The PDK used here is ASAP7 with modified .lib files: the timing, capacitance and power values were changed, while the .lef, .gds and wire RC files are unchanged. All results below are for the modified .lib, and differ from what the original PDK gives.

`config.mk`:
```
export PLATFORM = asap7
export DESIGN_NAME = demux_1_4_dist
export DESIGN_NICKNAME = d
export VERILOG_FILES = /design/src/rtl/demux_1_4_dist_pkg.sv /design/src/rtl/demux_ptr_ctr.sv /design/src/rtl/demux_1_4_dist.sv
export SDC_FILE = /design/constraint.sdc
export NUM_CORES = 1
export LEC_CHECK = 0
export BC_NLDM_LIB_FILES = /design/modified/asap7sc7p5t_AO_RVT_FF_nldm_211120.lib /design/modified/asap7sc7p5t_INVBUF_RVT_FF_nldm_220122.lib /design/modified/asap7sc7p5t_OA_RVT_FF_nldm_211120.lib /design/modified/asap7sc7p5t_SIMPLE_RVT_FF_nldm_211120.lib /design/modified/asap7sc7p5t_SEQ_RVT_FF_nldm_220123.lib
export BUFFER_PORTS_ARGS = -buffer_cell BUFx4_ASAP7_75t_R
export CELL_PAD_IN_SITES_DETAIL_PLACEMENT = 1
export CELL_PAD_IN_SITES_GLOBAL_PLACEMENT = 2
export CORE_AREA = 0.8 0.8 6.5 6.7
export CORNER = BC
export CTS_CLUSTER_SIZE = 10
export DETAILED_ROUTE_END_ITERATION = 10
export DIE_AREA = 0 0 7.3 7.5
export PLACE_DENSITY = 0.8
export REMOVE_ABC_BUFFERS = 1
export SKIP_CTS_REPAIR_TIMING = 1
export SLEW_MARGIN = 20
export SYNTH_ARGS = -nofsm -noshare
export SYNTH_HDL_FRONTEND = slang
export SYNTH_SLANG_ARGS = --single-unit
export TNS_END_PERCENT = 5
```
`constraint.sdc`:
```
# times in ps, capacitances in fF
create_clock -name i_clk -period 150 [get_ports i_clk]
set_input_delay 7.5 -clock i_clk [delete_from_list [all_inputs] [get_ports i_clk]]
set_output_delay 7.5 -clock i_clk [all_outputs]
set_load 5 [all_outputs]
```
`src/rtl/demux_1_4_dist_pkg.sv`:
```
// Shared lane numbering and helpers for the 1:4 distributor and the 4:1 select mux.
// Both blocks use the same select encoding, so they agree on which lane is which.
package demux_1_4_dist_pkg;

  localparam int N_LANES = 4;
  localparam int SEL_W   = 2;

  typedef logic [SEL_W-1:0] lane_sel_t;

  localparam lane_sel_t LANE0 = 2'b00;
  localparam lane_sel_t LANE1 = 2'b01;
  localparam lane_sel_t LANE2 = 2'b10;
  localparam lane_sel_t LANE3 = 2'b11;

  function automatic logic [N_LANES-1:0] lane_onehot(input lane_sel_t sel);
    logic [N_LANES-1:0] oh;
    case (sel)
      LANE0:   oh = 4'b0001;
      LANE1:   oh = 4'b0010;
      LANE2:   oh = 4'b0100;
      LANE3:   oh = 4'b1000;
      default: oh = 4'b0000;
    endcase
    return oh;
  endfunction

endpackage

```
`src/rtl/demux_ptr_ctr.sv`:
```
// Round-robin lane pointer: 2-bit wrap counter with clear priority over increment.
// The wrap flag marks the increment that completes a four-lane frame.
module demux_ptr_ctr
  import demux_1_4_dist_pkg::*;
(
  input  logic      i_clk,
  input  logic      i_rst,
  input  logic      i_en,
  input  logic      i_inc,
  input  logic      i_clr,
  output lane_sel_t o_ptr,
  output logic      o_wrap
);

  lane_sel_t ptr_q, ptr_d;

  always_comb begin
    ptr_d = ptr_q;
    if (i_en) begin
      if (i_clr)      ptr_d = LANE0;
      else if (i_inc) ptr_d = ptr_q + 2'd1;
    end
  end

  always_ff @(posedge i_clk or posedge i_rst) begin
    if (i_rst) ptr_q <= LANE0;
    else       ptr_q <= ptr_d;
  end

  assign o_ptr  = ptr_q;
  assign o_wrap = i_en && i_inc && !i_clr && (ptr_q == LANE3);

endmodule

```
`src/rtl/demux_1_4_dist.sv`:
```
// 1:4 registered distributor: routes each accepted symbol into one lane, either by
// explicit select or round-robin; round-robin frames of four are captured into o_word.
module demux_1_4_dist
  import demux_1_4_dist_pkg::*;
#(
  parameter int WIDTH = 1
) (
  input  logic                       i_clk,
  input  logic                       i_rst,
  input  logic                       i_en,
  input  logic                       i_valid,
  input  logic [WIDTH-1:0]           i_d,
  input  logic                       i_auto,
  input  logic [SEL_W-1:0]           i_sel_code,
  output logic [N_LANES*WIDTH-1:0]   o_code,
  output logic [N_LANES-1:0]         o_strb,
  output logic [N_LANES*WIDTH-1:0]   o_word,
  output logic                       o_word_vld,
  output logic [SEL_W-1:0]           o_ptr
);

  logic      accept;
  logic      wrap;
  lane_sel_t ptr;
  lane_sel_t lane;

  logic [N_LANES*WIDTH-1:0] code_q, code_d;
  logic [N_LANES-1:0]       strb_q, strb_d;
  logic [N_LANES*WIDTH-1:0] word_q, word_d;
  logic                     word_vld_q, word_vld_d;

  assign accept = i_en && i_valid;
  assign lane   = i_auto ? ptr : i_sel_code;

  // Manual accepts abort any partial round-robin frame.
  demux_ptr_ctr u_ptr (
    .i_clk  (i_clk),
    .i_rst  (i_rst),
    .i_en   (i_en),
    .i_inc  (accept && i_auto),
    .i_clr  (accept && !i_auto),
    .o_ptr  (ptr),
    .o_wrap (wrap)
  );

  always_comb begin
    code_d     = code_q;
    strb_d     = '0;
    word_d     = word_q;
    word_vld_d = 1'b0;
    if (accept) begin
      code_d[int'(lane)*WIDTH +: WIDTH] = i_d;
      strb_d = lane_onehot(lane);
      // Frame snapshot reflects the write happening on this same edge.
      if (wrap) begin
        word_d     = {i_d, code_q[3*WIDTH-1:0]};
        word_vld_d = 1'b1;
      end
    end
  end

  always_ff @(posedge i_clk or posedge i_rst) begin
    if (i_rst) begin
      code_q     <= '0;
      strb_q     <= '0;
      word_q     <= '0;
      word_vld_q <= 1'b0;
    end else begin
      code_q     <= code_d;
      strb_q     <= strb_d;
      word_q     <= word_d;
      word_vld_q <= word_vld_d;
    end
  end

  assign o_code     = code_q;
  assign o_strb     = strb_q;
  assign o_word     = word_q;
  assign o_word_vld = word_vld_q;
  assign o_ptr      = ptr;

endmodule

```
`asap7_excerpts/config.mk`:
```
# From asap7/config.mk (excerpt)
# A value set with ?= is a default, which the design's own settings replace.
export DONT_USE_CELLS          = *x1p*_ASAP7* *xp*_ASAP7*
export DONT_USE_CELLS          += SDF* ICG*
export MIN_ROUTING_LAYER       ?= M2
export MIN_CLK_ROUTING_LAYER   ?= M4
export MAX_ROUTING_LAYER       ?= M7
```
`asap7_excerpts/tech.lef`:
```
# From asap7/lef/asap7_tech_1x_201209.lef (excerpt)
LAYER M1
  TYPE ROUTING ;
  DIRECTION VERTICAL ;
  PITCH 0.036 ;
  WIDTH 0.018 ;
END M1
LAYER M2
  TYPE ROUTING ;
  DIRECTION HORIZONTAL ;
  WIDTH 0.018 ;
  PITCH 0.045 0.036 ;
END M2
LAYER M3
  TYPE ROUTING ;
  DIRECTION VERTICAL ;
  PITCH 0.036 ;
  WIDTH 0.018 ;
END M3
LAYER M4
  TYPE ROUTING ;
  DIRECTION HORIZONTAL ;
  PITCH 0.048 ;
  WIDTH 0.024 ;
END M4
LAYER M5
  TYPE ROUTING ;
  DIRECTION VERTICAL ;
  PITCH 0.048 ;
  WIDTH 0.024 ;
END M5
LAYER M6
  TYPE ROUTING ;
  DIRECTION HORIZONTAL ;
  PITCH 0.064 ;
  WIDTH 0.032 ;
END M6
LAYER M7
  TYPE ROUTING ;
  DIRECTION VERTICAL ;
  PITCH 0.064 ;
  WIDTH 0.032 ;
  TYPE ROUTING ;
  DIRECTION VERTICAL ;
END M7
# From asap7/lef/asap7sc7p5t_28_R_1x_220121a.lef (excerpt)
SITE asap7sc7p5t
  CLASS CORE ;
  SIZE 0.054 BY 0.270 ;
END asap7sc7p5t
```
`asap7_excerpts/setRC.tcl`:
```
# From asap7/setRC.tcl (excerpt)
# kohm/um and fF/um, for estimates until the routed wires are extracted.
set_layer_rc -layer M2 -resistance 4.62311E-02 -capacitance 1.84542E-01
set_layer_rc -layer M3 -resistance 3.63251E-02 -capacitance 1.53955E-01
set_layer_rc -layer M4 -resistance 2.03083E-02 -capacitance 1.89434E-01
set_layer_rc -layer M5 -resistance 1.93005E-02 -capacitance 1.71593E-01
set_layer_rc -layer M6 -resistance 1.18619E-02 -capacitance 1.76146E-01
set_layer_rc -layer M7 -resistance 1.25311E-02 -capacitance 1.47030E-01
set_wire_rc -signal -resistance 3.23151E-02 -capacitance 1.73323E-01
set_wire_rc -clock -resistance 5.13971E-02 -capacitance 1.44549E-01
```
`asap7_excerpts/modified/cells.lib`:
```
/* modified .lib (not the original values) */
/* Excerpt of the modified library that the flow read. Cells: for some kinds of gate, the type with
   the most instances after synthesis of run 1. Some cells of the worst setup path after layout of
   run 1 are included. Delay tables are given for some arcs of that path, cut to the rows and
   columns near its slews and loads. Further tables are examples, with their first few index points
   only. All files have the units and conditions of the first. Everything else is left out. */
/* /design/modified/asap7sc7p5t_AO_RVT_FF_nldm_211120.lib (modified) */
library (asap7sc7p5t_AO_RVT_FF_nldm_211120) {
  delay_model : table_lookup;
  capacitive_load_unit (1,ff);
  leakage_power_unit : "1pW";
  time_unit : "1ps";
  voltage_unit : "1V";
  input_threshold_pct_fall : 50;
  input_threshold_pct_rise : 50;
  nom_voltage : 0.77;
  output_threshold_pct_fall : 50;
  output_threshold_pct_rise : 50;
  slew_lower_threshold_pct_fall : 10;
  slew_lower_threshold_pct_rise : 10;
  slew_upper_threshold_pct_fall : 90;
  slew_upper_threshold_pct_rise : 90;
  lu_table_template (delay_template_7x7_x1) {
    variable_1 : input_net_transition;
    variable_2 : total_output_net_capacitance;
  }
  cell (AO21x1_ASAP7_75t_R) {
    area : 0.08748;
    leakage_power () {
      value : 66.4322;
    }
    pin (Y) {
      direction : output;
      function : "(A1 * A2) + (B)";
      timing () {
        related_pin : "A1";
        timing_sense : positive_unate;
        timing_type : combinational;
        cell_rise (delay_template_7x7_x1) {
          index_1 ("5, 10");
          index_2 ("0.72, 1.44, 2.88");
          values ( \
            "14.0283, 16.6162, 21.2515", \
            "15.0271, 17.6193, 22.2485" \
          );
        }
      }
    }
    pin (A1) {
      direction : input;
      capacitance : 0.638608;
    }
    pin (A2) {
      direction : input;
      capacitance : 0.653198;
    }
    pin (B) {
      direction : input;
      capacitance : 0.653497;
    }
  }
}
/* /design/modified/asap7sc7p5t_INVBUF_RVT_FF_nldm_220122.lib (modified) */
library (asap7sc7p5t_INVBUF_RVT_FF_nldm_211120) {
  lu_table_template (delay_template_7x7_x1) {
    variable_1 : input_net_transition;
    variable_2 : total_output_net_capacitance;
  }
  power_lut_template (power_template_7x7_x1) {
    variable_1 : input_transition_time;
    variable_2 : total_output_net_capacitance;
  }
  cell (BUFx4_ASAP7_75t_R) {
    area : 0.10206;
    pin (Y) {
      direction : output;
      function : "A";
      timing () {
        related_pin : "A";
        timing_sense : positive_unate;
        timing_type : combinational;
        cell_rise (delay_template_7x7_x1) {
          index_1 ("10, 20, 40");
          index_2 ("2.88, 5.76, 11.52");
          values ( \
            "22.4168, 25.5577, 30.7772", \
            "26.0008, 29.0427, 34.2007", \
            "31.9565, 35.0474, 40.2523" \
          );
        }
      }
    }
    pin (A) {
      direction : input;
      capacitance : 0.657622;
    }
  }
  cell (BUFx6f_ASAP7_75t_R) {
    area : 0.1458;
    leakage_power () {
      value : 305.288;
    }
    pin (Y) {
      direction : output;
      function : "A";
    }
    pin (A) {
      direction : input;
      capacitance : 1.50647;
    }
  }
  cell (INVx1_ASAP7_75t_R) {
    area : 0.04374;
    leakage_power () {
      value : 27.0714;
    }
    pin (Y) {
      direction : output;
      function : "!A";
      timing () {
        related_pin : "A";
        timing_sense : negative_unate;
        timing_type : combinational;
        cell_rise (delay_template_7x7_x1) {
          index_1 ("20, 40");
          index_2 ("1.44, 2.88, 5.76");
          values ( \
            "7.74158, 10.7698, 15.8642", \
            "10.3088, 14.3653, 20.5078" \
          );
        }
      }
      internal_power () {
        related_pin : "A";
        rise_power (power_template_7x7_x1) {
          index_1 ("5, 10, 20");
          index_2 ("0.72, 1.44");
          values ( \
            "0.0967907, 0.0996855", \
            "0.0931928, 0.094935", \
            "0.0944496, 0.0951303" \
          );
        }
      }
    }
    pin (A) {
      direction : input;
      capacitance : 0.96404;
    }
  }
}
/* /design/modified/asap7sc7p5t_OA_RVT_FF_nldm_211120.lib (modified) */
library (asap7sc7p5t_OA_RVT_FF_nldm_211120) {
  lu_table_template (delay_template_7x7_x1) {
    variable_1 : input_net_transition;
    variable_2 : total_output_net_capacitance;
  }
  power_lut_template (power_template_7x7_x1) {
    variable_1 : input_transition_time;
    variable_2 : total_output_net_capacitance;
  }
  cell (OA21x2_ASAP7_75t_R) {
    area : 0.10206;
    leakage_power () {
      value : 86.4269;
    }
    pin (Y) {
      direction : output;
      function : "(A1 * B) + (A2 * B)";
      timing () {
        related_pin : "A1";
        timing_sense : positive_unate;
        timing_type : combinational;
        cell_rise (delay_template_7x7_x1) {
          index_1 ("5, 10");
          index_2 ("1.44, 2.88");
          values ( \
            "9.94146, 11.55", \
            "10.8704, 12.4793" \
          );
        }
      }
      internal_power () {
        related_pin : "B";
        when : "(!A1 * A2)";
        rise_power (power_template_7x7_x1) {
          index_1 ("5, 10, 20");
          index_2 ("1.44, 2.88");
          values ( \
            "0.126027, 0.131859", \
            "0.122602, 0.128048", \
            "0.119842, 0.123738" \
          );
        }
      }
    }
    pin (A1) {
      direction : input;
      capacitance : 0.655458;
    }
    pin (A2) {
      direction : input;
      capacitance : 0.687399;
    }
    pin (B) {
      direction : input;
      capacitance : 0.6745;
    }
  }
}
/* /design/modified/asap7sc7p5t_SIMPLE_RVT_FF_nldm_211120.lib (modified) */
library (asap7sc7p5t_SIMPLE_RVT_FF_nldm_250407) {
  lu_table_template (delay_template_7x7) {
    variable_1 : input_net_transition;
    variable_2 : total_output_net_capacitance;
  }
  cell (AND4x2_ASAP7_75t_R) {
    area : 0.11664;
    cell_leakage_power : 62.7207;
    leakage_power () {
      value : 62.7207;
    }
    pin (Y) {
      direction : output;
      function : "(A * B * C * D)";
      timing () {
        related_pin : "A";
        timing_sense : positive_unate;
        timing_type : combinational;
        cell_rise (delay_template_7x7) {
          index_1 ("5, 10, 20");
          index_2 ("1.44, 2.88, 5.76");
          values ( \
            "14.3053, 16.271, 19.4662", \
            "15.011, 16.9745, 20.1698", \
            "16.5932, 18.5528, 21.7427" \
          );
        }
      }
    }
    pin (A) {
      direction : input;
      capacitance : 0.663416;
    }
    pin (B) {
      direction : input;
      capacitance : 0.619778;
    }
    pin (C) {
      direction : input;
      capacitance : 0.617481;
    }
    pin (D) {
      direction : input;
      capacitance : 0.635389;
    }
  }
  cell (NAND2x1_ASAP7_75t_R) {
    area : 0.08748;
    cell_leakage_power : 59.1485;
    leakage_power () {
      value : 59.1485;
    }
    pin (Y) {
      direction : output;
      function : "(!A) + (!B)";
      timing () {
        related_pin : "A";
        timing_sense : negative_unate;
        timing_type : combinational;
        cell_rise (delay_template_7x7) {
          index_1 ("5, 10");
          index_2 ("0.72, 1.44");
          values ( \
            "8.60798, 10.8305", \
            "10.4273, 12.6631" \
          );
        }
      }
    }
    pin (A) {
      direction : input;
      capacitance : 1.40267;
    }
    pin (B) {
      direction : input;
      capacitance : 1.40471;
    }
  }
  cell (NOR2x2_ASAP7_75t_R) {
    area : 0.1458;
    cell_leakage_power : 83.491;
    leakage_power () {
      value : 83.491;
    }
    pin (Y) {
      direction : output;
      function : "(!A * !B)";
      timing () {
        related_pin : "A";
        timing_sense : negative_unate;
        timing_type : combinational;
        cell_rise (delay_template_7x7) {
          index_1 ("5, 10");
          index_2 ("1.44, 2.88, 5.76");
          values ( \
            "6.48821, 8.32, 11.8968", \
            "7.62992, 9.52546, 13.124" \
          );
        }
      }
    }
    pin (A) {
      direction : input;
      capacitance : 2.29806;
    }
    pin (B) {
      direction : input;
      capacitance : 2.42697;
    }
  }
  cell (OR4x1_ASAP7_75t_R) {
    area : 0.10206;
    cell_leakage_power : 60.0953;
    leakage_power () {
      value : 60.0953;
    }
    pin (Y) {
      direction : output;
      function : "(A) + (B) + (C) + (D)";
      timing () {
        related_pin : "A";
        timing_sense : positive_unate;
        timing_type : combinational;
        cell_rise (delay_template_7x7) {
          index_1 ("5, 10, 20");
          index_2 ("0.72, 1.44");
          values ( \
            "6.04146, 7.28886", \
            "6.90468, 8.15358", \
            "8.0946, 9.3684" \
          );
        }
      }
    }
    pin (A) {
      direction : input;
      capacitance : 0.801455;
    }
    pin (B) {
      direction : input;
      capacitance : 0.748647;
    }
    pin (C) {
      direction : input;
      capacitance : 0.747047;
    }
    pin (D) {
      direction : input;
      capacitance : 0.76914;
    }
  }
  cell (TIEHIx1_ASAP7_75t_R) {
    area : 0.04374;
    cell_leakage_power : 1.03782;
    leakage_power () {
      value : 1.03782;
    }
    pin (H) {
      direction : output;
      function : "1";
    }
  }
}
/* /design/modified/asap7sc7p5t_SEQ_RVT_FF_nldm_220123.lib (modified) */
library (asap7sc7p5t_SEQ_RVT_FF_nldm_220123) {
  lu_table_template (delay_template_7x7) {
    variable_1 : input_net_transition;
    variable_2 : total_output_net_capacitance;
  }
  power_lut_template (passive_power_template_7x1) {
    variable_1 : input_transition_time;
  }
  cell (DFFASRHQNx1_ASAP7_75t_R) {
    area : 0.37908;
    leakage_power () {
      value : 167.79;
    }
    pin (QN) {
      direction : output;
      function : "IQN";
      timing () {
        related_pin : "CLK";
        timing_sense : non_unate;
        timing_type : rising_edge;
        cell_fall (delay_template_7x7) {
          index_1 ("20, 40, 80");
          index_2 ("2.88, 5.76");
          values ( \
            "53.6541, 63.7665", \
            "57.9985, 68.1192", \
            "63.7859, 73.9019" \
          );
        }
      }
    }
    pin (CLK) {
      direction : input;
      capacitance : 0.56353;
      internal_power () {
        when : "(!D * !RESETN * !SETN * !QN)";
        rise_power (passive_power_template_7x1) {
          index_1 ("5, 10");
          values ( \
            "0.20739, 0.204389" \
          );
        }
      }
    }
    pin (D) {
      direction : input;
      capacitance : 0.69824;
    }
    pin (RESETN) {
      direction : input;
      capacitance : 0.899258;
    }
    pin (SETN) {
      direction : input;
      capacitance : 1.3042;
    }
    ff (IQN,IQNN) {
      clear : "!SETN";
      clocked_on : "CLK";
      next_state : "!D";
      preset : "!RESETN";
    }
  }
}
```
The following results are with the modified .lib, not the original.
; Use of the excerpt's cells after synthesis of run 1
[synth_cell_usage]
columns = lib_cell, n, area_um2
row1 = INVx1, 16, 0.700
row2 = DFFASRHQNx1, 15, 5.686
row3 = OA21x2, 9, 0.919
row4 = AND4x2, 4, 0.467
row5 = OR4x1, 4, 0.408
row6 = AO21x1, 3, 0.262
row7 = NAND2x1, 2, 0.175
row8 = BUFx6f, 1, 0.146
row9 = NOR2x2, 1, 0.146
row10 = TIEHIx1, 1, 0.044
row11 = other types (8), 12, 1.210
row12 = all cells, 68, 10.162

; Cell delays on the worst setup path of the routed design of run 1
; Extracted parasitics: loads include the wires, and delays are computed at the effective capacitance, not at the whole load.
[layout_launch]
path_type = register -> output
launch_clk_at_ps = 38.4
[layout_path_arcs]
columns = lib_cell, arc, edges, wire_delay_in_ps, in_slew_ps, load_cap_fF, arc_delay_ps, t_out_ps
row1 = DFFASRHQNx1, CLK to QN, rise to fall, 0.0, 25.0, 3.44, 56.5, 94.9
row2 = INVx1, A to Y, fall to rise, 0.4, 32.0, 2.13, 11.0, 106.3
row3 = BUFx4, A to Y, rise to rise, 0.1, 13.9, 5.23, 26.1, 132.4
[layout_path_end]
t_arrival_ps = 133.1
required_time_ps = 142.5
slack_ps = 9.4

The following results are with the modified .lib, not the original.
==> run_results.csv, run 1 <==
group,metric,value,unit
outcome,status,"completed",
global_route,grt_busiest_layer,"M2",
place,place_congestion,0.462,
synthesis,ys_top_cells_by_count,"16 x INVx1, 15 x DFFASRHQNx1, 9 x OA21x2",
cts,cts_buffers,3,
synthesis,synth_most_common_cell,"INVx1",
setup_path,critPathSlowestCell,"DFFASRHQNx1",
final_layout,antenna_cells,0,
setup_path,cp.buffers_inverters,2,
detailed_routing,drtIter0Drc,20,
setup_path,startpoint,"u_ptr.o_ptr[0]",
floorplanning,die_h,7.50,um
synthesis,synth_warnings,1,
final_layout,finalNonFillerCells,161,
synthesis,synth_seq_cells,15,
final_layout,syn2layout_area_growth,50.2,%
timing,fin_skew,2.83,ps
timing,setup_violations,0,
global_route,grt_use_total,5.05,%
global_route,grt-ovfl-total,0,
timing,relSlewSlack,78.3,%
cts,clk_path_buf_depth,2,
setup_path,worst_ep_required_time,143,ps
synthesis,netlist_area,10.2,sq um
setup_path,critical_path.endpoint_type,"output port",
min_path,hp-start,"i_sel_code[1]",
global_route,grtUsagem4,1.67,%
synthesis,yosysSeqAreaShare,56.0,%
timing,fmax,7110,MHz
detailed_routing,drc_errors,0,
global_route,grt_use_m3,9.32,%
timing,tns,0,ps
synthesis,synth_cell_types,18,
place,numPortBuffers,22,
power_and_ir_drop,pwr_density_cell,32600,mW/mm^2
synthesis,avgSynthCellArea,0.149,sq um
cts,htreeDepth,1,
setup_path,slowest_delay,57,ps
floorplanning,fp.dieW,7.30,um
synthesis,synth_area_leaders,"DFFASRHQNx1 56%, OA21x2 9.0%, INVx1 6.9%",
power_and_ir_drop,ir_worst_vdd,12.4,mV
floorplanning,num_rows,21,
synthesis,async_flop_share,100,%
synthesis,synth_top_area_cell,"DFFASRHQNx1",
setup_path,critPathArrivalTime,133,ps
synthesis,netlist.area_leader.share,56.0,%
detailed_routing,wirelength,210,um
setup_path,r2r_start,"u_ptr.o_ptr[0]",
timing,hold_viol_final,0,
floorplanning,initial_core_util,31.6,%
global_route,grt_pass1_vias,745,
cts,clock_latency,38,ps
detailed_routing,drt_first_pass_iters,2,
setup_path,worst-path-max-fanout,4,
min_path,hold_class,"input pin to flip-flop",
cts,cts_sinks,15,
timing,worstMarginPinSlew,69.6,ps
synthesis,synth-main-ff-cell,"DFFASRHQNx1",
detailed_routing,vias,804,
place,dp_hpwl,157,um
cts,tritoncts,"done",
floorplanning,io_pins,23,
final_layout,post-route-util,47.5,%
run,drv_cap,0,
power_and_ir_drop,p_leak,0.00663,uW
detailed_routing,antenna_left,0,
floorplanning,die_area,54.8,sq um
global_route,grt_max_degree,16,
setup_path,worstSetupStartpointType,"flip-flop",
setup_path,crit_type,"flip-flop to output port",
final_layout,nets,128,
place,place_inst,146,
floorplanning,core,32.1,sq um
timing,fin_crit,141,ps
timing,slew_violations,0,
timing,final.period_utilization,93.7,%
cts,clkTransAtPathRegs,25,ps
detailed_routing,wl_per_cell,1.30,um
timing,rsz0062_at_grt,"false",
setup_path,rrSetupSlack,12,ps
cts,cts_root_buffer,"BUFx2",
detailed_routing,via_per_inst,4.99,
final_layout,drive_gt1_share,47.9,%
setup_path,crit_chain,"INVx1 > BUFx4",
global_route,grt_pass1_wl,336,um
synthesis,synthCells,68,
global_route,use_m2,11.1,%
setup_path,cp_top_family,"flip-flops",
worst reg2reg max path, stage delays in order, from the launching register on:
cell         delay [ps]
DFFASRHQNx1          56
INVx1                10
AND2x2               11
AOI21x1              16
AND4x2               18
BUFx2                15
layer usage:
| metal | share of wire [%] | wire length (um) |
|---|---|---|
| M2 | 39 | 81 |
| M3 | 50 | 104 |
| M4 | 6.2 | 13 |
| M5 | 5.2 | 11 |
| M6 | 0 | 0 |
| M7 | 0 | 0 |
metrics by stage:
| stage | total power (uW) | setup WS (ps) | cell area, sq um | hold WS (ps) |
|---|---|---|---|---|
| after floorplan | 345 | -1.05 | 10.6 | 3.25 |
| after global placement | 424 | 19.1 | 14.2 | 27.2 |
| after detailed placement | 426 | 16.9 | 14.2 | 27.2 |
| after CTS | 500 | 8.64 | 14.5 | -17.4 |
| after global routing | 526 | 3.94 | 15.3 | 6.39 |
| final | 497 | 9.42 | 15.3 | 7.09 |
cell type report:
| type | instances | area (sq um) |
|---|---|---|
| clock buffers | 3 | 0.219 |
| clock inverters | 1 | 0.0583 |
| fillers | 228 | 16.9 |
| inverters | 17 | 0.787 |
| multi-input cells | 34 | 3.50 |
| flip-flops and latches | 15 | 5.69 |
| well taps | 42 | 1.22 |
| tie cells | 15 | 0.656 |
| repair buffers | 34 | 3.13 |
registers in the layout (all words and copies together), names as in the netlist:
| register | count |
|---|---|
| o_code | 4 |
| o_strb | 4 |
| o_word | 4 |
| o_word_vld | 1 |
| u_ptr.o_ptr | 2 |
where the power goes:
part           leakage, uW  internal [uW]  switching, uW
sequential         0.00149            122           26.9
combinational      0.00496           90.8            186
clock             0.000180           16.0           55.6
total              0.00663            229            269
cells in the final DEF (no fill, tap or decap), drive strengths merged:
cell,netlist,final
OA21,9,9
AND2,2,2
AND4,5,5
AO21,4,4
DFFASRHQN,15,15
OR4,4,4
OR3,5,5
AOI21,2,2
BUF,1,37
TIEHI,1,15
NOR2,1,1
INV,17,18
NAND2,2,2
cells by family (layout without fill, tap and decap cells):
logic type             count (synthesis)  after routing  share of synthesized area, %
AO/OA/AOI/OAI                         15             15                          14.9
buffers and inverters                 18             55                          9.18
flip-flops                            15             15                          56.0
other                                  1             15                         0.430
AND/OR/NAND/NOR                       19             19                          19.5
worst paths after layout:
| path | endpoint | cells past startpoint |
|---|---|---|
| max in group asynchronous | u_ptr.o_ptr[0] | 4 |
| hold reg to reg | o_code[3] | 2 |
| hold / removal | o_strb[1] | 4 |
| setup reg to reg | o_strb[0] | 5 |
| setup / recovery | o_ptr[0] | 2 |
| min in group asynchronous | o_code[0] | 4 |
Power figures use the tool's default switching activity.
==> run 2: changes to the inputs <==
CORE_AREA = 0.8 0.8 6.3 6.5   (was 0.8 0.8 6.5 6.7)
DIE_AREA = 0 0 7.1 7.3   (was 0 0 7.3 7.5)
PLACE_DENSITY = 0.85   (was 0.8)
clock period = 170 ps   (was 150 ps; I/O delays follow)
The following results are with the modified .lib, not the original.
==> run_results.csv, run 2 (synthesis results as in run 1) <==
group,metric,value,unit
outcome,status,"completed",
final_layout,seq_area,5.69,sq um
setup_path,cp_top_family,"flip-flops",
final_layout,n_fill_cell,228,
place,dp_slack,36.3,ps
timing,tns,0,ps
setup_path,rrSetupSlack,17,ps
cts,clk_path_buf_depth,2,
cts,cts_buffers,3,
cts,clkTransAtPathRegs,23,ps
timing,relSlewSlack,79.0,%
power_and_ir_drop,p_leak,0.00675,uW
final_layout,nets,129,
global_route,grt_use_total,5.07,%
detailed_routing,drtIter0Drc,9,
setup_path,crit_chain,"INVx1 > AND2x2 > AO21x1 > AND4x2 > BUFx2 > OA21x2",
min_path,hold_class,"input pin to asynchronous set/reset pin",
floorplanning,die_h,7.30,um
power_and_ir_drop,pwr_density_cell,28600,mW/mm^2
global_route,grt-ovfl-total,0,
detailed_routing,wl_per_cell,1.31,um
setup_path,critical_path.endpoint_type,"flip-flop",
setup_path,critical_path.endpoint,"o_code[3]",
cts,cts_root_buffer,"BUFx2",
power_and_ir_drop,ir_worst_vdd,9.40,mV
final_layout,final_common_cell,"BUFx4",
setup_path,reg2reg_to,"o_code[3]",
floorplanning,io_pins,23,
final_layout,multiInputGateArea,3.50,sq um
floorplanning,core,30.9,sq um
setup_path,r2r_cells,6,
timing,fmax,6530,MHz
place,numPortBuffers,22,
final_layout,syn2layout_area_growth,51.1,%
detailed_routing,via_per_inst,4.75,
setup_path,slowest_delay,56,ps
detailed_routing,drt_first_pass_iters,2,
floorplanning,fp.dieW,7.10,um
setup_path,critPathArrivalTime,178,ps
final_layout,antenna_cells,0,
setup_path,crit_type,"flip-flop to flip-flop",
global_route,grt_max_degree,16,
detailed_routing,wirelength,212,um
place,dp_hpwl,165,um
cts,cts_sinks,15,
detailed_routing,drc_errors,0,
setup_path,worstSetupStartpointType,"flip-flop",
cts,tritoncts,"done",
floorplanning,initial_core_util,32.9,%
timing,setup_violations,0,
timing,slew_violations,0,
final_layout,layout_common_cells,"22 x BUFx4, 16 x INVx1, 16 x BUFx2",
detailed_routing,antenna_left,0,
final_layout,drive_gt1_share,48.3,%
floorplanning,die_area,51.8,sq um
place,place_congestion,0.460,
setup_path,crit_cells,6,
global_route,grt_pass1_wl,326,um
timing,setup_ws,16.8,ps
setup_path,worst_ep_required_time,195,ps
timing,rsz0062_at_grt,"false",
setup_path,critPathSlowestCell,"DFFASRHQNx1",
timing,fin_skew,2.73,ps
setup_path,worst-path-max-fanout,4,
cts,htreeDepth,1,
global_route,grt_pass1_vias,733,
timing,hold_viol_final,0,
setup_path,startpoint,"u_ptr.o_ptr[0]",
detailed_routing,vias,770,
floorplanning,num_rows,21,
cts,clock_latency,37,ps
timing,hold-worst-slack,1.18,ps
timing,fin_crit,153,ps
run,drv_cap,0,
setup_path,r2r_start,"u_ptr.o_ptr[0]",
timing,final.period_utilization,90.1,%
setup_path,cp.buffers_inverters,2,
timing,worstMarginPinSlew,67.3,ps
## run 2: cell count changes in the layout (fill, tap and decap cells not counted), sizes merged
cell / previous run / this run
BUF: 37 / 39
INV: 18 / 17
## run 2: worst min path at each step
stage / start / endpoint / slack, ps / cells past startpoint
global route: i_rst / o_code[1] / 0.6 / 3
CTS: i_en / o_strb[3] / -15 / 2
finish: i_rst / o_strb[2] / 1 / 3
detailed placement: i_en / o_strb[0] / 28 / 2
global placement: i_en / o_strb[3] / 28 / 2
floorplan: i_en / o_strb[0] / 4 / 1
## run 2: area by class of cell
type / count / area share [%]
Sequential cell: 15 / 37.0
Multi-Input combinational cell: 34 / 22.8
Inverter: 17 / 5.13
Tie cell: 15 / 4.27
Clock buffer: 4 / 1.90
Tap cell: 42 / 7.98
Timing Repair Buffer: 35 / 20.9
## run 2: tightest hold or removal path, stage by stage
cell and delay (ps):
BUFx2 12, BUFx4 20, INVx1 26
## run 2: through the flow
stage	utilization, %	total power, uW	instances	area (sq um)
3_5_place_dp	45.9	379	146	14.2
6_report	49.6	439	162	15.4
3_3_place_gp	45.9	374	146	14.2
5_1_grt	49.6	460	162	15.4
4_1_cts	46.8	440	150	14.5
2_1_floorplan	-	305	81	10.6
## run 2: layer usage
layer / wire (um) / GRT usage [%] / part of all wire, % / vias up
M7: 0 / 0 / 0 / -
M6: 0 / 0 / 0 / 0
M5: 7 / 2.41 / 3.3 / 0
M4: 16 / 1.47 / 7.5 / 8
M3: 110 / 10.4 / 52 / 37
M2: 77 / 10.6 / 36 / 414
M1: - / - / - / 311
## run 2: power breakdown
part           internal, uW  switching [uW]  leakage [uW]  total, uW
clock                  16.9            44.6      0.000204       61.6
combinational          80.2             166       0.00506        246
sequential              108            23.6       0.00149        131
total                   205             234       0.00675        439
